$ cat config.mk
export PLATFORM = ihp-sg13g2
export DESIGN_NAME = frame_buffer
export DESIGN_NICKNAME = d
export VERILOG_FILES = /design/src/rtl/frame_buffer.sv
export SDC_FILE = /design/constraint.sdc
export NUM_CORES = 1
export LEC_CHECK = 0
export ABC_CLOCK_PERIOD_IN_PS = 2150
export BUFFER_PORTS_ARGS = -buffer_cell sg13g2_buf_2
export CAP_MARGIN = 15
export CORE_ASPECT_RATIO = 1.5
export CORE_MARGIN = 22
export CORE_UTILIZATION = 45
export CTS_BUF_LIST = sg13g2_buf_8
export CTS_CLUSTER_DIAMETER = 100
export DETAILED_ROUTE_END_ITERATION = 10
export PLACE_DENSITY = 0.65
export SLEW_MARGIN = 20
export SYNTH_ARGS = -nofsm -noshare
export SYNTH_HDL_FRONTEND = slang
export SYNTH_SLANG_ARGS = --single-unit
$ cat constraint.sdc
create_clock -name clk -period 2.15 [get_ports clk]
set_input_delay 0.1075 -clock clk [delete_from_list [all_inputs] [get_ports clk]]
set_output_delay 0.1075 -clock clk [all_outputs]
set_load 0.02 [all_outputs]
$ cat src/rtl/frame_buffer.sv
// Stereo-to-mono averaging capture into a two-bank ping-pong frame buffer.
// Each completed frame is streamed out oldest-first over valid/ready.
`timescale 1ns/1ps
module frame_buffer #(
  parameter int N_LOG2 = 5,
  parameter int W      = 24
) (
  input  logic         clk,
  input  logic         reset,
  input  logic         newsample,
  input  logic [W-1:0] left,
  input  logic [W-1:0] right,
  input  logic         out_ready,
  input  logic         clear_ovf,
  output logic         out_valid,
  output logic [W-1:0] out_data,
  output logic         out_first,
  output logic         out_last,
  output logic         overflow
);
  localparam int N = 1 << N_LOG2;

  typedef enum logic [1:0] {IDLE, LOAD, STREAM} state_t;

  state_t              state, state_nx;
  logic [W-1:0]        mem [2][N];
  logic [1:0]          full;
  logic                wr_bank, rd_bank;
  logic [N_LOG2-1:0]   wr_idx, rd_idx;
  logic [W:0]          sum;
  logic [W-1:0]        mono;
  logic                handshake, release_bank, frame_done, other_free, drop, start_read;

  always_comb begin
    sum  = {left[W-1], left} + {right[W-1], right};
    mono = sum[W:1];
  end

  always_comb begin
    handshake    = (state == STREAM) && out_valid && out_ready;
    release_bank = handshake && (rd_idx == '1);
    frame_done   = newsample && (wr_idx == '1);
    // A bank released on this very edge already counts as free.
    other_free   = !full[~wr_bank] || (release_bank && (rd_bank == ~wr_bank));
    drop         = frame_done && !other_free;
    start_read   = (state == IDLE) && full[~wr_bank];
  end

  always_ff @(posedge clk or negedge reset) begin
    if (!reset) state <= IDLE;
    else        state <= state_nx;
  end

  always_comb begin
    state_nx = state;
    unique case (state)
      IDLE:    if (start_read) state_nx = LOAD;
      LOAD:    state_nx = STREAM;
      STREAM:  if (handshake) state_nx = (rd_idx == '1) ? IDLE : LOAD;
      default: state_nx = IDLE;
    endcase
  end

  always_ff @(posedge clk) begin
    if (newsample) mem[wr_bank][wr_idx] <= mono;
  end

  always_ff @(posedge clk or negedge reset) begin
    if (!reset) begin
      full     <= '0;
      wr_bank  <= 1'b0;
      wr_idx   <= '0;
      overflow <= 1'b0;
    end else begin
      if (release_bank) full[rd_bank] <= 1'b0;
      if (newsample) wr_idx <= wr_idx + 1'b1;
      if (frame_done && other_free) begin
        full[wr_bank] <= 1'b1;
        wr_bank       <= ~wr_bank;
      end
      if (drop)           overflow <= 1'b1;
      else if (clear_ovf) overflow <= 1'b0;
    end
  end

  always_ff @(posedge clk or negedge reset) begin
    if (!reset) begin
      rd_bank   <= 1'b0;
      rd_idx    <= '0;
      out_valid <= 1'b0;
      out_data  <= '0;
      out_first <= 1'b0;
      out_last  <= 1'b0;
    end else begin
      if (start_read) begin
        rd_bank <= ~wr_bank;
        rd_idx  <= '0;
      end
      if (state == LOAD) begin
        out_data  <= mem[rd_bank][rd_idx];
        out_first <= (rd_idx == '0);
        out_last  <= (rd_idx == '1);
        out_valid <= 1'b1;
      end
      if (handshake) begin
        out_valid <= 1'b0;
        if (rd_idx != '1) rd_idx <= rd_idx + 1'b1;
      end
    end
  end
endmodule
$ cat ihp-sg13g2_excerpts/config.mk
# Some lines of ihp-sg13g2/config.mk
# The design's config.mk overrides what is set with ?=.
export DONT_USE_CELLS += \
sg13g2_lgcp_1 \
sg13g2_sighold \
sg13g2_slgcp_1 \
sg13g2_dfrbp_2
export CORE_MARGIN ?= 17.5
export PLACE_DENSITY ?= 0.65
export MIN_ROUTING_LAYER    ?= Metal2
export MAX_ROUTING_LAYER    ?= Metal5
$ cat ihp-sg13g2_excerpts/tech.lef
# Some lines of ihp-sg13g2/lef/sg13g2_tech.lef
LAYER Metal2
  TYPE ROUTING ;
  DIRECTION VERTICAL ;
  PITCH 0.48 ;
  WIDTH 0.20 ;
END Metal2
LAYER Metal3
  TYPE ROUTING ;
  DIRECTION HORIZONTAL ;
  PITCH 0.42 ;
  WIDTH 0.20 ;
END Metal3
LAYER Metal4
  TYPE ROUTING ;
  DIRECTION VERTICAL ;
  PITCH 0.48 ;
  WIDTH 0.20 ;
END Metal4
LAYER Metal5
  TYPE ROUTING ;
  DIRECTION HORIZONTAL ;
  PITCH 0.42 ;
  WIDTH 0.20 ;
END Metal5
# Some lines of ihp-sg13g2/lef/sg13g2_stdcell.lef
SITE CoreSite
  CLASS CORE ;
  SIZE 0.48 BY 3.78 ;
END CoreSite
$ cat ihp-sg13g2_excerpts/setRC.tcl
# Some lines of ihp-sg13g2/setRC.tcl
# Resistance in kohm and capacitance in pF, per um of wire. Final timing uses extracted values instead.
set_layer_rc -layer Metal2 -resistance 2.53519E-03 -capacitance 1.69121E-04
set_layer_rc -layer Metal3 -resistance 1.54329E-03 -capacitance 1.82832E-04
set_layer_rc -layer Metal4 -resistance 6.31424E-04 -capacitance 1.66454E-04
set_layer_rc -layer Metal5 -resistance 6.84051E-04 -capacitance 8.57431E-05
set_wire_rc -signal -resistance 2.07259E-03 -capacitance 1.73072E-04
set_wire_rc -clock -resistance 2.48603E-03 -capacitance 1.44812E-04
$ cat ihp-sg13g2_excerpts/cells.lib
/* Excerpt of the cell library that the flow read, with its values unchanged. It holds, for a
   selection of cell families, the type with the most instances after synthesis (run 1). Some cells
   of the worst setup path after layout (run 1) are included. Some of that path's arcs have their
   delay table, with only the index points near the path's slews and loads. Where several tables fit
   an arc's edges, the slowest sets its delay; tables that set no delay on this path are left out.
   Other cells, attributes and tables are omitted. */
/* ihp-sg13g2/lib/sg13g2_stdcell_typ_1p20V_25C.lib */
library (sg13g2_stdcell_typ_1p20V_25C) {
  delay_model : table_lookup;
  capacitive_load_unit (1,pf);
  leakage_power_unit : "1pW";
  time_unit : "1ns";
  voltage_unit : "1V";
  nom_temperature : 25;
  nom_voltage : 1.2;
  operating_conditions (sg13g2_stdcell_typ_1p20V_25C) {
    process : 1;
    temperature : 25;
    voltage : 1.2;
  }
  lu_table_template (TIMING_DELAY_7x7ds1) {
    variable_1 : input_net_transition;
    variable_2 : total_output_net_capacitance;
  }
  cell (sg13g2_a22oi_1) {
    area : 10.8486;
    pin (Y) {
      direction : "output";
      function : "!((A1*A2)+(B1*B2))";
      max_capacitance : 0.3;
      timing () {
        related_pin : "B1";
        timing_sense : negative_unate;
        timing_type : combinational;
        when : "(A1 * !A2)";
        cell_fall (TIMING_DELAY_7x7ds1) {
          index_1 ("0.0186, 0.0966");
          index_2 ("0.001, 0.0234");
          values ( \
            "0.0392895, 0.132523", \
            "0.0650739, 0.169775" \
          );
        }
      }
    }
    pin (A1) {
      direction : "input";
      capacitance : 0.00310361;
      rise_capacitance : 0.00308057;
      fall_capacitance : 0.00312665;
    }
    pin (A2) {
      direction : "input";
      capacitance : 0.00309569;
      rise_capacitance : 0.00314706;
      fall_capacitance : 0.00304433;
    }
    pin (B1) {
      direction : "input";
      capacitance : 0.00303787;
      rise_capacitance : 0.00317505;
      fall_capacitance : 0.0029007;
    }
    pin (B2) {
      direction : "input";
      capacitance : 0.00301539;
      rise_capacitance : 0.00307879;
      fall_capacitance : 0.002952;
    }
  }
  cell (sg13g2_buf_1) {
    area : 7.2576;
    pin (X) {
      direction : "output";
      function : "A";
      max_capacitance : 0.3;
      timing () {
        related_pin : "A";
        timing_sense : positive_unate;
        timing_type : combinational;
        cell_rise (TIMING_DELAY_7x7ds1) {
          index_1 ("0.174, 0.3294, 0.6408");
          index_2 ("0.001, 0.0234, 0.039");
          values ( \
            "0.103788, 0.170779, 0.214343", \
            "0.132908, 0.202704, 0.246186", \
            "0.172056, 0.249008, 0.292117" \
          );
        }
      }
    }
    pin (A) {
      direction : "input";
      capacitance : 0.00226339;
      rise_capacitance : 0.00229273;
      fall_capacitance : 0.00223405;
    }
  }
  cell (sg13g2_buf_4) {
    area : 14.5152;
    pin (X) {
      direction : "output";
      function : "A";
      max_capacitance : 1.2;
      timing () {
        related_pin : "A";
        timing_sense : positive_unate;
        timing_type : combinational;
        cell_rise (TIMING_DELAY_7x7ds1) {
          index_1 ("0.0186, 0.0966");
          index_2 ("0.001, 0.0936, 0.156");
          values ( \
            "0.0708627, 0.146472, 0.190494", \
            "0.112562, 0.189354, 0.233147" \
          );
        }
      }
    }
    pin (A) {
      direction : "input";
      capacitance : 0.00370215;
      rise_capacitance : 0.0038592;
      fall_capacitance : 0.00354511;
    }
  }
  cell (sg13g2_dfrbpq_1) {
    area : 48.9888;
    cell_leakage_power : 510.516;
    pin (Q) {
      direction : "output";
      function : "IQ";
      max_capacitance : 0.3;
    }
    pin (CLK) {
      direction : "input";
      capacitance : 0.00276968;
      rise_capacitance : 0.00296935;
      fall_capacitance : 0.00253673;
    }
    pin (D) {
      direction : "input";
      capacitance : 0.00141962;
      rise_capacitance : 0.00140953;
      fall_capacitance : 0.00142972;
    }
    pin (RESET_B) {
      direction : "input";
      capacitance : 0.00508666;
      rise_capacitance : 0.00509659;
      fall_capacitance : 0.00507838;
    }
    ff (IQ,IQN) {
      clear : "RESET_B'";
      clocked_on : "CLK";
      next_state : "D";
    }
  }
  cell (sg13g2_dfrbpq_2) {
    area : 50.8032;
    pin (Q) {
      direction : "output";
      function : "IQ";
      max_capacitance : 0.6;
      timing () {
        related_pin : "CLK";
        timing_sense : non_unate;
        timing_type : rising_edge;
        cell_rise (TIMING_DELAY_7x7ds1) {
          index_1 ("0.0186, 0.0966");
          index_2 ("0.001, 0.0468, 0.078");
          values ( \
            "0.167479, 0.239245, 0.282804", \
            "0.205028, 0.276785, 0.320311" \
          );
        }
      }
    }
    pin (CLK) {
      direction : "input";
      capacitance : 0.00277906;
      rise_capacitance : 0.00297907;
      fall_capacitance : 0.00254571;
    }
    pin (D) {
      direction : "input";
      capacitance : 0.00142328;
      rise_capacitance : 0.00141333;
      fall_capacitance : 0.00143324;
    }
    pin (RESET_B) {
      direction : "input";
      capacitance : 0.00513072;
      rise_capacitance : 0.00514108;
      fall_capacitance : 0.00512209;
    }
    ff (IQ,IQN) {
      clear : "RESET_B'";
      clocked_on : "CLK";
      next_state : "D";
    }
  }
  cell (sg13g2_mux2_1) {
    area : 18.144;
    pin (X) {
      direction : "output";
      function : "(!S*A0)+(S*A1)";
      max_capacitance : 0.3;
      timing () {
        related_pin : "A1";
        timing_sense : positive_unate;
        timing_type : combinational;
        cell_fall (TIMING_DELAY_7x7ds1) {
          index_1 ("0.0186, 0.0966");
          index_2 ("0.001, 0.0234, 0.039");
          values ( \
            "0.0969935, 0.171768, 0.209285", \
            "0.128675, 0.204437, 0.242149" \
          );
        }
      }
    }
    pin (A0) {
      direction : "input";
      capacitance : 0.00278055;
      rise_capacitance : 0.00282301;
      fall_capacitance : 0.00273808;
    }
    pin (A1) {
      direction : "input";
      capacitance : 0.00288461;
      rise_capacitance : 0.0029269;
      fall_capacitance : 0.00284232;
    }
    pin (S) {
      direction : "input";
      capacitance : 0.00505031;
      rise_capacitance : 0.00509659;
      fall_capacitance : 0.00500403;
    }
  }
  cell (sg13g2_nand2_1) {
    area : 7.2576;
    cell_leakage_power : 81.2456;
    pin (Y) {
      direction : "output";
      function : "!(A*B)";
      max_capacitance : 0.3;
      timing () {
        related_pin : "A";
        timing_sense : negative_unate;
        timing_type : combinational;
        cell_rise (TIMING_DELAY_7x7ds1) {
          index_1 ("0.0186, 0.0966");
          index_2 ("0.001, 0.0234, 0.039");
          values ( \
            "0.022718, 0.0868603, 0.130096", \
            "0.0437056, 0.129513, 0.174291" \
          );
        }
      }
    }
    pin (A) {
      direction : "input";
      capacitance : 0.00288593;
      rise_capacitance : 0.00292764;
      fall_capacitance : 0.00284422;
    }
    pin (B) {
      direction : "input";
      capacitance : 0.00297812;
      rise_capacitance : 0.00309603;
      fall_capacitance : 0.0028602;
    }
  }
  cell (sg13g2_o21ai_1) {
    area : 9.072;
    cell_leakage_power : 126.64;
    pin (Y) {
      direction : "output";
      function : "!((A1+A2)*B1)";
      max_capacitance : 0.3;
      timing () {
        related_pin : "A1";
        timing_sense : negative_unate;
        timing_type : combinational;
        cell_rise (TIMING_DELAY_7x7ds1) {
          index_1 ("0.0186, 0.0966");
          index_2 ("0.001, 0.0234");
          values ( \
            "0.0668415, 0.223627", \
            "0.0953483, 0.256032" \
          );
        }
      }
    }
    pin (A1) {
      direction : "input";
      capacitance : 0.00337155;
      rise_capacitance : 0.00346418;
      fall_capacitance : 0.00327892;
    }
    pin (A2) {
      direction : "input";
      capacitance : 0.0033406;
      rise_capacitance : 0.00352754;
      fall_capacitance : 0.00315366;
    }
    pin (B1) {
      direction : "input";
      capacitance : 0.00320963;
      rise_capacitance : 0.00329962;
      fall_capacitance : 0.00311964;
    }
  }
}
=== The excerpt's cells in the synthesized netlist (run 1) ===
{| class="wikitable"
|+ Cells by type
! cell !! count !! area (sq um)
|-
| o21ai_1 || 1772 || 16075.6
|-
| nand2_1 || 1646 || 11946.0
|-
| dfrbpq_1 || 1580 || 77402.3
|-
| buf_1 || 467 || 3389.3
|-
| a22oi_1 || 95 || 1030.6
|-
| buf_4 || 58 || 841.9
|-
| mux2_1 || 49 || 889.1
|-
| types not in the excerpt (35) || 1580 || 29516.7
|-
| total || 7247 || 141091.4
|}

=== Slew, load and delay along the final worst setup path (run 1) ===
Extracted parasitics: loads include the wires, and delays are computed at the effective capacitance, not at the whole load.

* Path type: flip-flop to flip-flop
* Clock arrival at the launching flip-flop: 0.5093 ns

{| class="wikitable"
|+ Arcs
! cell !! pins !! edges !! input wire delay (ns) !! input transition (ns) !! load (pF) !! cell delay (ns)
|-
| dfrbpq_2 || CLK->Q || rise->rise || 0.0000 || 0.0322 || 0.0326 || 0.2233
|-
| buf_8 || A->X || rise->rise || 0.0003 || 0.0767 || 0.1615 || 0.1339
|-
| buf_8 || A->X || rise->rise || 0.0247 || 0.1064 || 0.1032 || 0.1342
|-
| buf_4 || A->X || rise->rise || 0.0059 || 0.0666 || 0.0556 || 0.1408
|-
| mux4_1 || S0->X || rise->fall || 0.0002 || 0.0708 || 0.0039 || 0.2319
|-
| o21ai_1 || A1->Y || fall->rise || 0.0000 || 0.0405 || 0.0199 || 0.2082
|-
| buf_1 || A->X || rise->rise || 0.0006 || 0.2237 || 0.0083 || 0.1352
|-
| a22oi_1 || B1->Y || rise->fall || 0.0002 || 0.0485 || 0.0095 || 0.0862
|-
| nand2_1 || A->Y || fall->rise || 0.0002 || 0.0955 || 0.0146 || 0.0951
|-
| o21ai_1 || A2->Y || rise->fall || 0.0004 || 0.0817 || 0.0155 || 0.1252
|-
| buf_2 || A->X || fall->fall || 0.0004 || 0.1072 || 0.0283 || 0.1377
|-
| mux2_1 || A1->X || fall->fall || 0.0012 || 0.0570 || 0.0034 || 0.1208
|}

* Arrival time: 2.3158 ns
* Required time: 2.5241 ns
* Path slack: 0.2084 ns

==> implementation parameters, run 1 <==
Parameter                              Value

Worst setup path
  R2R cell count    11
  Worst r2r src    rd_idx[1]$_DFF_PN0_
  Data required, critical path    ~2.5 ns
  Cell-by-cell trace of the critical path    buf_8 > buf_8 > buf_4 > mux4_1 > o21ai_1 > buf_1 > a22oi_1 > nand2_1 > o21ai_1 > buf_2 > mux2_1
  Cell with the largest stage delay on the worst path    sg13g2_mux4_1
  CP delay by family, top    buffers and inverters
  Type of the worst setup path    flop to flop
  CP Max Fanout    8
  Endpoint of the most critical register-to-register path    out_data[0]$_DFFE_PN0P_
  Endpoint arrival time on the critical path    2.32 ns
  Worst Setup Start Kind    flop
  Bufs and invs on worst path    5
  Flop-to-flop setup slack    around 0.21 ns
  Largest incremental delay on the critical path    approximately 0.23 ns
  Endpoint class of the critical path    flop

Clocking
  H-tree levels    5
  Number of setup buffers added after CTS    0
  Clock tree from TritonCTS    done
  Num CTS Buffers    approximately 250
  Clock transition at the registers of the reported paths    around 0.030 ns
  Clock latency at the later pin of the worst-skew pair    0.51 ns
  Buffer cell driving the clock tree root    sg13g2_buf_8
  Clock sink total    between 1500 and 2000
  Worst-case clock buffer depth    4

Placed design
  Detailed-placement wirelength estimate    241500 microns
  Port bufs    80
  GPL Wtd Cong    just under 0.5
  Number of placed cells counting well taps    around 9400

Power
  PwrDens    roughly 490 mW/mm^2
  Maximum VDD drop    between 10000 and 15000 uV
  Total leakage power    a little over 10000 nW

Global routing
  Number of antenna violations at the first check in global routing    8
  Global-route wire length before repair    roughly 440000 microns
  Total routing resource utilization after global routing    0.1040
  Congestion Overflow GR    0
  Vias in the first global route    ~58000
  Largest net degree at the start of global routing    17

Run status
  Failing checks    fanout limit
  Outcome    finished with violations

Drt
  Vias per std cell    6.167
  Routed wl Metal4    between 15000 and 20000 microns
  Wire per inst    31.28 microns
  Post-detailed-route DRC marker count    0
  Metal3 routed WL    113700 microns
  Uppermost layer routed    Metal5
  Detailed Routing Iterations Pass 1    5
  Metal2 WL    between 150000 and 200000 microns
  Antenna Violating Nets Remaining    0
  Routed vias    59656
  DRC violation total after the first TritonRoute iteration    approximately 3500
  Total length of routed wires    slightly above 300000 microns

STA
  Pins over their fanout limit    1
  Share of the clock period used by the worst path after layout    0.9031
  Count of pins over their slew limit    0
  Hold violation count in the final report    0
  Headroom to the max-slew limit    0.7465
  Setup repair after global routing missed its margin    false
  Transition time at the pin with the least slew margin    ~0.64 ns
  Post-route minimum period    ~1.9 ns
  Number of endpoints failing setup at the final stage    0
  Final Skew    0.02422 ns
  Final sum of negative setup slack    0 ns
  Max frequency    a little over 500 MHz

Die
  Number of tap cells inserted    0
  IO Pins    between 80 and 90
  Core area    0.3126 sq mm
  Die outline area    around 0.37 sq mm
  Horizontal extent of the die    around 500 microns
  Count of standard-cell rows    between 150 and 200
  Initial core utilization    0.4513
  Vertical die dimension    729.8 microns

Synth
  Sequential element share of the synthesized area    0.5486
  Most used DFF post-synth    sg13g2_dfrbpq_1
  Mapped Area    approximately 0.14 sq mm
  Synthesized area per cell    19.47 sq um
  Netlist cell types    42
  Yosys warns    1
  Synth Register Bits    1580
  Mapped Cells    approximately 7200

Worst hold path
  End of the worst hold path    mem[0][21]$_DFFE_PP_
  Cell depth of the worst hold path    4
  Path class of the lowest-slack min-delay path    input pin to flop
  Hold Crit Start    right[21]

Finish
  Count of placed standard cells in the final layout, fillers left out    around 9700
  Final #Nets    about 10000
  Area added between synthesis and finish    15.38%
  Fraction of layout instances using a drive strength above 1    0.08756

Run
  Max-cap violations    0
## report_power, final
| part | internal, mW | switching (mW) | total [mW] |
|---|---|---|---|
| logic | 6.12 | 6.62 | 12.7 |
| registers | 48.3 | 2.02 | 50.3 |
| clock network | 8.68 | 7.48 | 16.2 |
| total | 63.1 | 16.1 | 79.2 |
## routing by layer
metal   global-route usage  up-vias
Metal2              0.2839    27704
Metal3              0.1419     1739
Metal1                   -    30199
Metal5                   0        -
Metal4            0.004082       14
## sequential cells by signal, summed over array words and instances (netlist names), 2 cells and up
signal / count
full: 2
out_data: 24
state: 2
mem: 1536
wr_idx: 5
rd_idx: 5
## cells in the mapped netlist (all sizes together), types with 28 or more instances
cell / instances / area share
mux2: 49 / 0.0063
dlygate4sd2: 45 / 0.0046
mux4: 389 / 0.11
buf: 830 / 0.069
nand2b: 166 / 0.011
dfrbpq: 1580 / 0.55
inv: 30 / 0.0012
a22oi: 95 / 0.0073
o21ai: 1772 / 0.11
nand3: 145 / 0.0093
xnor2: 28 / 0.0029
nor2: 175 / 0.0090
or4: 108 / 0.011
nand2: 1646 / 0.085
a21oi: 36 / 0.0024
## logic make-up (layout without fill, tap and decap cells)
logic type / count (synthesis) / in the layout / synth area share
other cells: 1 / 1537 / 0.00005144
buf+inv: 906 / 1797 / 0.07463
flops: 1580 / 1580 / 0.5486
compound gates: 1919 / 1919 / 0.1252
mux: 438 / 438 / 0.1114
simple gates: 2354 / 2354 / 0.1352
xor+xnor: 49 / 49 / 0.005041
## worst register-to-register path, stage delays in order, from the launching register on
cell	delay, ns
sg13g2_dfrbpq_2	0.22
sg13g2_buf_8	0.13
sg13g2_buf_8	0.16
sg13g2_buf_4	0.15
sg13g2_mux4_1	0.23
sg13g2_o21ai_1	0.21
sg13g2_buf_1	0.14
sg13g2_a22oi_1	0.09
sg13g2_nand2_1	0.10
sg13g2_o21ai_1	0.13
sg13g2_buf_2	0.14
sg13g2_mux2_1	0.12
## layout by cell type (no fill, tap or decap), drive strengths merged, types with 28 or more instances in the layout
cell / Yosys / routed
a21oi: 36 / 36
a22oi: 95 / 95
buf: 830 / 1761
dfrbpq: 1580 / 1580
inv: 30 / 31
mux2: 49 / 49
mux4: 389 / 389
nand2: 1646 / 1646
nand2b: 166 / 166
nand3: 145 / 145
nor2: 175 / 175
o21ai: 1772 / 1772
or4: 108 / 108
tiehi: 1 / 1536
xnor2: 28 / 28
## layout make-up
class	count	area (sq um)
multi-input cells	4760	53160
inverters	30	163.3
flip-flops and latches	1580	77410
diodes	1	5.443
repair buffers	1513	14930
fillers	17174	149900
tie cells	1536	11150
clock buffers	253	5968
clock inverters	1	10.89
## stage by stage
step	hold WS [ns]	instance area (sq um)	total power [mW]	util	worst slack (ns)
2_1_floorplan	0.2045	152200	59.04	-	0.4559
3_5_place_dp	0.2751	156700	63.39	0.5013	-0.3086
3_3_place_gp	0.2699	156700	62.82	0.5011	-0.2983
4_1_cts	0.003085	162800	79.25	0.5206	0.0003213
5_1_grt	0.0006264	162800	82.02	0.5207	0.008531
6_report	0.05677	162800	79.23	0.5207	0.2083
## what timing repair did
| item | CTS | global route |
|---|---|---|
| resized for setup | 0 | 3 |
| hold buffers | 5 | 0 |
| endpoints found under the hold margin | 9 | 0 |
| endpoints found under the setup margin | 0 | 9 |
## worst max-delay path by stage
stage | start | endpoint | slack [ns] | cells past startpoint
floorplan | right[9] | mem[0][232]$_DFFE_PP_ | 0.46 | 16
global placement | right[0] | mem[0][573]$_DFFE_PP_ | -0.30 | 15
detailed placement | right[0] | mem[0][706]$_DFFE_PP_ | -0.31 | 16
CTS | rd_idx[1]$_DFF_PN0_ | out_data[0]$_DFFE_PN0P_ | 0.0003 | 11
global route | rd_idx[1]$_DFF_PN0_ | out_data[0]$_DFFE_PN0P_ | 0.009 | 11
finish | rd_idx[1]$_DFF_PN0_ | out_data[0]$_DFFE_PN0P_ | 0.21 | 11
Note: power is estimated with default switching activity, not from simulation.
==> run 2: changes to the inputs <==
--- a/config.mk
+++ b/config.mk
@@ -5,11 +5,11 @@
 export SDC_FILE = /design/constraint.sdc
 export NUM_CORES = 1
 export LEC_CHECK = 0
-export ABC_CLOCK_PERIOD_IN_PS = 2150
+export ABC_CLOCK_PERIOD_IN_PS = 1800
 export BUFFER_PORTS_ARGS = -buffer_cell sg13g2_buf_2
 export CAP_MARGIN = 15
 export CORE_ASPECT_RATIO = 1.5
-export CORE_MARGIN = 22
+export CORE_MARGIN = 20
 export CORE_UTILIZATION = 45
 export CTS_BUF_LIST = sg13g2_buf_8
 export CTS_CLUSTER_DIAMETER = 100
==> constraint.sdc (replaced) <==
create_clock -name clk -period 1.8 [get_ports clk]
set_input_delay 0.09 -clock clk [delete_from_list [all_inputs] [get_ports clk]]
set_output_delay 0.09 -clock clk [all_outputs]
set_load 0.02 [all_outputs]
==> run 2 against run 1 <==
Compared with the run above: the run ends with fanout limit, setup timing unresolved; register-to-register slack got worse by 0.22 ns; hold slack improved by 0.043 ns; count of clock-buffer cells in the layout did not move; routed wire length rose by 2.4%; utilization rose by 1.8 points; worst setup slack got worse by 0.22 ns; cell area rose by 2.9%; critical path depth rose by 2; combinational power rose by 28%; non-clock buffer count rose by 182; via count rose by 1.6%; critical path type unchanged; critical endpoint is now out_data[1]$_DFFE_PN0P_; largest power group unchanged; highest routed layer unchanged.
==> implementation parameters, run 2 (synthesis results as in run 1) <==
Parameter                              Value

Placed design
  Port bufs    80 (unchanged)
  Area post-placement    0.1601 sq mm (was 0.1567 sq mm)
  Number of placed cells counting well taps    9552 (was 9414)
  Detailed-placement wirelength estimate    246100 microns (was 241500 microns)
  GPL Wtd Cong    0.4893 (was 0.4856)

Clocking
  Buffer cell driving the clock tree root    sg13g2_buf_8 (unchanged)
  Clock tree from TritonCTS    done (unchanged)
  Clock transition at the registers of the reported paths    0.03 ns (about the same)
  H-tree levels    5 (unchanged)
  Worst-case clock buffer depth    4 (unchanged)
  Clock sink total    1580 (unchanged)
  Num CTS Buffers    247 (unchanged)
  Clock latency at the later pin of the worst-skew pair    0.52 ns (was 0.51 ns)

Finish
  Final #Nets    9903 (was 9721)
  Finished layout cell area    0.1676 sq mm (was 0.1628 sq mm)
  Largest registers ranked by flip-flop count    mem (1536), out_data (24) (unchanged)
  Most common cell after layout, fill and taps aside    sg13g2_o21ai_1 (unchanged)
  Most used cells in the layout excluding fill and tap cells    1772 x sg13g2_o21ai_1, 1629 x sg13g2_nand2_1, 1579 x sg13g2_dfrbpq_1 (was 1772 x sg13g2_o21ai_1, 1646 x sg13g2_nand2_1, 1578 x sg13g2_dfrbpq_1)
  Number of fillers in the final layout    16667 (was 17174)
  Count of placed standard cells in the final layout, fillers left out    9858 (was 9674)
  Register name with the most flops    mem (unchanged)
  Fraction of layout instances using a drive strength above 1    0.1096 (was 0.08756)
  Max FFs per register    1536 (unchanged)
  Area added between synthesis and finish    18.77% (was 15.38%)

Die
  Vertical die dimension    725.8 microns (was 729.8 microns)
  Initial core utilization    0.4538 (was 0.4513)
  Die outline area    0.3609 sq mm (was 0.3658 sq mm)
  Horizontal extent of the die    497.2 microns (was 501.2 microns)
  IO Pins    81 (unchanged)
  Core area    0.3109 sq mm (was 0.3126 sq mm)
  Number of tap cells inserted    0 (unchanged)
  Count of standard-cell rows    180 (was 181)

Worst setup path
  Cell-by-cell trace of the critical path    buf_16 > buf_1 > buf_8 > buf_16 > buf_16 > mux4_1 > nand2b_1 > o21ai_1 > a22oi_1 > nand2_1 > buf_4 > o21ai_1 > mux2_1 (was buf_8 > buf_8 > buf_4 > mux4_1 > o21ai_1 > buf_1 > a22oi_1 > nand2_1 > o21ai_1 > buf_2 > mux2_1)
  CP Max Fanout    8 (unchanged)
  Endpoint arrival time on the critical path    2.19 ns (was 2.32 ns)
  Most common cell type on the critical path    sg13g2_buf_16
  CP delay by family, top    buffers and inverters (unchanged)
  Type of the worst setup path    flop to flop (unchanged)
  Cell with the largest stage delay on the worst path    sg13g2_mux4_1 (unchanged)
  Bufs and invs on worst path    6 (was 5)
  Endpoint class of the critical path    flop (unchanged)
  Largest incremental delay on the critical path    0.21 ns (was 0.23 ns)
  Data required, critical path    2.18 ns (was 2.52 ns)
  Worst Setup Start Kind    flop (unchanged)

Drt
  Metal2 WL    175100 microns (was 173700 microns)
  Routed wl Metal4    16700 microns (was 15120 microns)
  Routed vias    60583 (was 59656)
  Total length of routed wires    310000 microns (was 302600 microns)
  Detailed Routing Iterations Pass 1    5 (unchanged)
  Vias per std cell    6.146 (was 6.167)
  Post-detailed-route DRC marker count    0 (unchanged)
  Wire per inst    31.45 microns (was 31.28 microns)
  Antenna Violating Nets Remaining    0 (unchanged)
  DRC violation total after the first TritonRoute iteration    3818 (was 3508)
  Metal3 routed WL    118100 microns (was 113700 microns)

STA
  Count of pins over their slew limit    0 (unchanged)
  Setup repair after global routing missed its margin    true (was false)
  Final Skew    0.02786 ns (was 0.02422 ns)
  Hold Worst Slack    0.09995 ns (was 0.05677 ns)
  Max frequency    551.7 MHz (was 515.0 MHz)
  Final sum of negative setup slack    -0.01271 ns (was 0 ns)
  Transition time at the pin with the least slew margin    0.7171 ns (was 0.6355 ns)
  Headroom to the max-slew limit    0.7140 (was 0.7465)
  Final Worst Setup Slack    -0.01271 ns (was 0.2083 ns)
  Share of the clock period used by the worst path after layout    1.007 (was 0.9031)
  Number of endpoints failing setup at the final stage    1 (was 0)
  Post-route minimum period    1.813 ns (was 1.942 ns)
  Pins over their fanout limit    1 (unchanged)
  Hold violation count in the final report    0 (unchanged)

Run status
  Failing checks    fanout limit, setup timing (was fanout limit)
  Outcome    finished with violations (unchanged)

Worst hold path
  Path class of the lowest-slack min-delay path    input pin to flop (unchanged)

Power
  Total leakage power    9984 nW (was 10260 nW)
  Maximum VDD drop    29850 uV (was 14550 uV)
  PwrDens    571.1 mW/mm^2 (was 486.7 mW/mm^2)

Global routing
  Vias in the first global route    58784 (was 58230)
  Number of antenna violations at the first check in global routing    7 (was 8)
  Congestion Overflow GR    0 (unchanged)
  Largest net degree at the start of global routing    17 (unchanged)
  Total routing resource utilization after global routing    0.1079 (was 0.1040)
  Global-route wire length before repair    454900 microns (was 444800 microns)

Run
  Max-cap violations    0 (unchanged)
## run 2: changes by cell type in the layout (fill, tap and decap cells not counted), moves of 4 or more
cell,previous run,this run
sg13g2_buf_8,390,457
sg13g2_nor2_2,1,5
sg13g2_buf_16,10,57
sg13g2_nand2_1,1646,1629
sg13g2_nand2_2,0,17
sg13g2_dlygate4sd3_1,5,10
sg13g2_buf_2,314,360
sg13g2_nor2_1,174,170
sg13g2_buf_4,99,147
sg13g2_buf_1,948,917
## run 2: layout make-up
| class | instances | area, sq um | area share |
|---|---|---|---|
| tie cells | 1536 | 11150 | 0.06652 |
| diodes | 3 | 16.33 | 0.00009744 |
| multi-input cells | 4760 | 53260 | 0.3178 |
| clock inverters | 1 | 10.89 | 0.00006496 |
| flip-flops and latches | 1580 | 77400 | 0.4619 |
| inverters | 30 | 163.3 | 0.0009744 |
| clock buffers | 253 | 5968 | 0.03561 |
| repair buffers | 1695 | 19620 | 0.1170 |
## run 2: final timing paths
kind                                                end                   from  slack, ns  depth (start not counted)
worst max-delay path            out_data[1]$_DFFE_PN0P_    rd_idx[1]$_DFF_PN0_      -0.01                         13
worst min-delay path              mem[1][216]$_DFFE_PP_               right[1]        0.1                          6
worst max register to register  out_data[1]$_DFFE_PN0P_    rd_idx[1]$_DFF_PN0_      -0.01                         13
worst min register to register    mem[1][623]$_DFFE_PP_  mem[1][623]$_DFFE_PP_       0.28                          2
max in group asynchronous       out_data[4]$_DFFE_PN0P_                  reset       1.04                          4
min in group asynchronous         wr_idx[0]$_DFFE_PN0P_                  reset       0.42                          3
## run 2: report_power, final
part           internal, mW  switching, mW
clock network          10.4           8.93
registers              57.7           2.44
logic                  8.00           8.25
## run 2: routing by layer
metal	global-route usage	share of wire
Metal3	0.1491	0.38
Metal2	0.2922	0.56
Metal5	0	0.00047
Metal4	0.005131	0.054
## run 2: worst reg2reg max path: stages, from the launching register on
cell and delay, ns:
sg13g2_dfrbpq_2 0.20, sg13g2_buf_16 0.09, sg13g2_buf_1 0.09, sg13g2_buf_8 0.09, sg13g2_buf_16 0.09, sg13g2_buf_16 0.09, sg13g2_mux4_1 0.21, sg13g2_nand2b_1 0.08
sg13g2_o21ai_1 0.11, sg13g2_a22oi_1 0.14, sg13g2_nand2_1 0.09, sg13g2_buf_4 0.09, sg13g2_o21ai_1 0.16, sg13g2_mux2_1 0.14
## run 2: repair_timing
item | in CTS | in global routing
hold endpoints to repair | 10 | 7
setup buffers | 20 | 30
pin swaps | 33 | 63
setup endpoints to repair | 28 | 93
hold buffers | 5 | 5
resized for setup | 47 | 85
gates cloned | 0 | 0
## run 2: stage by stage
step	power (mW)	utilization	worst slack [ns]
finish	95.70	0.5390	-0.01271
global route	99.07	0.5389	-0.1225
CTS	95.65	0.5364	-0.05577
detailed placement	76.70	0.5148	-0.6047
global placement	76.00	0.5146	-0.4686
floorplan	70.51	-	0.1234
==> run 3: changes to the inputs <==
--- a/config.mk
+++ b/config.mk
@@ -19,3 +19,4 @@
 export SYNTH_ARGS = -nofsm -noshare
 export SYNTH_HDL_FRONTEND = slang
 export SYNTH_SLANG_ARGS = --single-unit
+export TNS_END_PERCENT = 10
==> run 3 against run 2 <==
Compared with the run above: combinational power is essentially flat; worst setup slack got worse by 0.033 ns; sequential cell count unchanged; hold slack improved by 0.0024 ns; critical endpoint unchanged; cell count down 0.15%; the flow still finishes with violations (fanout limit, setup timing).
==> implementation parameters, run 3 (synthesis results as in run 1) <==
Parameter                              Value

Finish
  Most common cell after layout, fill and taps aside    sg13g2_o21ai_1 (unchanged)
  Fraction of layout instances using a drive strength above 1    0.1071 (was 0.1096)
  Largest registers ranked by flip-flop count    mem (1536), out_data (24) (unchanged)
  Most used cells in the layout excluding fill and tap cells    1772 x sg13g2_o21ai_1, 1636 x sg13g2_nand2_1, 1579 x sg13g2_dfrbpq_1 (was 1772 x sg13g2_o21ai_1, 1629 x sg13g2_nand2_1, 1579 x sg13g2_dfrbpq_1)
  Register name with the most flops    mem (unchanged)
  Max FFs per register    1536 (unchanged)
  Final #Nets    9890 (was 9903)
  Area added between synthesis and finish    18.39% (was 18.77%)

Clocking
  H-tree levels    5 (unchanged)
  Clock sink total    1580 (unchanged)
  Worst-case clock buffer depth    4 (unchanged)
  Clock latency at the later pin of the worst-skew pair    0.52 ns (about the same)
  Num CTS Buffers    247 (unchanged)
  Clock transition at the registers of the reported paths    0.03 ns (about the same)
  Clock tree from TritonCTS    done (unchanged)
  Buffer cell driving the clock tree root    sg13g2_buf_8 (unchanged)

Drt
  Total length of routed wires    309500 microns (was 310000 microns)
  Detailed Routing Iterations Pass 1    5 (unchanged)
  Vias per std cell    6.164 (was 6.146)
  Routed vias    60672 (was 60583)
  DRC violation total after the first TritonRoute iteration    3888 (was 3818)
  Post-detailed-route DRC marker count    0 (unchanged)
  Antenna Violating Nets Remaining    0 (unchanged)
  Wire per inst    31.45 microns (about the same)

Global routing
  Total routing resource utilization after global routing    0.1077 (was 0.1079)
  Number of antenna violations at the first check in global routing    7 (unchanged)
  Largest net degree at the start of global routing    17 (unchanged)
  Global-route wire length before repair    454200 microns (was 454900 microns)
  Congestion Overflow GR    0 (unchanged)
  Vias in the first global route    58717 (was 58784)

Worst setup path
  Worst Setup Start Kind    flop (unchanged)
  Cell with the largest stage delay on the worst path    sg13g2_mux4_1 (unchanged)
  Largest incremental delay on the critical path    0.23 ns (was 0.21 ns)
  Bufs and invs on worst path    6 (unchanged)
  Endpoint class of the critical path    flop (unchanged)
  CP delay by family, top    buffers and inverters (unchanged)
  Type of the worst setup path    flop to flop (unchanged)
  Endpoint arrival time on the critical path    2.22 ns (was 2.19 ns)
  Data required, critical path    2.18 ns (about the same)
  Cell-by-cell trace of the critical path    buf_16 > buf_1 > buf_8 > buf_2 > buf_8 > mux4_1 > nand2b_1 > o21ai_1 > a22oi_1 > nand2_1 > buf_4 > o21ai_1 > mux2_1 (was buf_16 > buf_1 > buf_8 > buf_16 > buf_16 > mux4_1 > nand2b_1 > o21ai_1 > a22oi_1 > nand2_1 > buf_4 > o21ai_1 > mux2_1)
  CP Max Fanout    8 (unchanged)

STA
  Hold Worst Slack    0.1024 ns (was 0.09995 ns)
  Hold violation count in the final report    0 (unchanged)
  Setup repair after global routing missed its margin    true (unchanged)
  Count of pins over their slew limit    0 (unchanged)
  Number of endpoints failing setup at the final stage    6 (was 1)
  Share of the clock period used by the worst path after layout    1.025 (was 1.007)
  Transition time at the pin with the least slew margin    0.7207 ns (was 0.7171 ns)
  Final Skew    0.02923 ns (was 0.02786 ns)
  Headroom to the max-slew limit    0.7126 (was 0.7140)
  Final Worst Setup Slack    -0.04570 ns (was -0.01271 ns)
  Pins over their fanout limit    1 (unchanged)
  Post-route minimum period    1.846 ns (was 1.813 ns)
  Max frequency    541.8 MHz (was 551.7 MHz)

Die
  Vertical die dimension    725.8 microns (unchanged)
  Initial core utilization    0.4538 (unchanged)
  Count of standard-cell rows    180 (unchanged)
  Horizontal extent of the die    497.2 microns (unchanged)
  Die outline area    0.3609 sq mm (unchanged)
  Core area    0.3109 sq mm (unchanged)
  IO Pins    81 (unchanged)
  Number of tap cells inserted    0 (unchanged)

Run status
  Outcome    finished with violations (unchanged)
  Failing checks    fanout limit, setup timing (unchanged)

Power
  Post-layout total power    95.66 mW (was 95.70 mW)
  Maximum VDD drop    30920 uV (was 29850 uV)
  PwrDens    572.7 mW/mm^2 (was 571.1 mW/mm^2)
  Total leakage power    10000 nW (was 9984 nW)

Placed design
  Worst slack, placed    -0.6047 ns (unchanged)
  Port bufs    80 (unchanged)
  GPL Wtd Cong    0.4893 (unchanged)
  Detailed-placement wirelength estimate    246100 microns (unchanged)

Run
  Max-cap violations    0 (unchanged)

Worst hold path
  Path class of the lowest-slack min-delay path    input pin to flop (unchanged)
[run 3: changes by cell type in the layout (fill, tap and decap cells not counted), moves of 2 or more]
cell | previous run | this run
sg13g2_buf_16 | 57 | 49
sg13g2_buf_8 | 457 | 450
sg13g2_nand2_1 | 1629 | 1636
sg13g2_nand2_2 | 17 | 10
sg13g2_buf_2 | 360 | 356
sg13g2_buf_4 | 147 | 151
sg13g2_antennanp | 3 | 1
sg13g2_buf_1 | 917 | 919
[run 3: worst register-to-register path: stages (launching register included)]
cell and delay (ns):
sg13g2_dfrbpq_2 0.22, sg13g2_buf_16 0.10, sg13g2_buf_1 0.14, sg13g2_buf_8 0.15, sg13g2_buf_2 0.14, sg13g2_buf_8 0.12
sg13g2_mux4_1 0.24, sg13g2_nand2b_1 0.09, sg13g2_o21ai_1 0.06, sg13g2_a22oi_1 0.09, sg13g2_nand2_1 0.06, sg13g2_buf_4 0.10
sg13g2_o21ai_1 0.08, sg13g2_mux2_1 0.13
[run 3: where the power goes]
group	internal (mW)	switching [mW]
combinational	7.98	8.24
sequential	57.7	2.43
clock	10.4	8.94
total	76.0	19.6
[run 3: stage by stage]
stage / util / cells / TNS [ns] / area [sq um]
final: 0.5372 / 9843 / -0.1248 / 167000
after global routing: 0.5372 / 9842 / -2.271 / 167000
after CTS: 0.5351 / 9817 / -0.7714 / 166400
after detailed placement: 0.5148 / 9552 / -268.06 / 160100
after global placement: 0.5146 / 9542 / -235.35 / 160000
after floorplan: - / 8782 / 0 / 152200
[run 3: final timing paths]
kind | start | end | slack [ns] | cells after the start
setup reg to reg | rd_idx[1]$_DFF_PN0_ | out_data[1]$_DFFE_PN0P_ | -0.05 | 13
hold reg to reg | mem[1][91]$_DFFE_PP_ | mem[1][91]$_DFFE_PP_ | 0.28 | 2
min in group asynchronous | reset | wr_bank$_DFFE_PN0P_ | 0.44 | 3
hold / removal | right[1] | mem[1][216]$_DFFE_PP_ | 0.10 | 6
max in group asynchronous | reset | out_data[4]$_DFFE_PN0P_ | 1.01 | 4
setup / recovery | rd_idx[1]$_DFF_PN0_ | out_data[1]$_DFFE_PN0P_ | -0.05 | 13
[run 3: area by class of cell]
class                   count  area (sq um)
fillers                 16715        143900
flip-flops and latches   1580         77400
multi-input cells        4760         53210
repair buffers           1682         19120
tie cells                1536         11150
clock buffers             253          5968
inverters                  30         163.3
clock inverters             1         10.89
diodes                      1         5.443
[run 3: what timing repair did]
item | in CTS | in global routing
setup buffers | 6 | 23
hold endpoints to repair | 10 | 7
pin swaps | 13 | 34
gates cloned | 0 | 0
gates resized for setup | 24 | 54
setup endpoints to repair | 28 | 91
hold buffers | 5 | 5
[run 3: per-layer routing]
layer | vias to the layer above | global-route usage | wire (microns)
Metal4 | 16 | 0.005395 | 17240
Metal5 | - | 0 | 98
Metal3 | 1863 | 0.1489 | 118100
Metal1 | 30554 | - | -
Metal2 | 28239 | 0.2915 | 174100
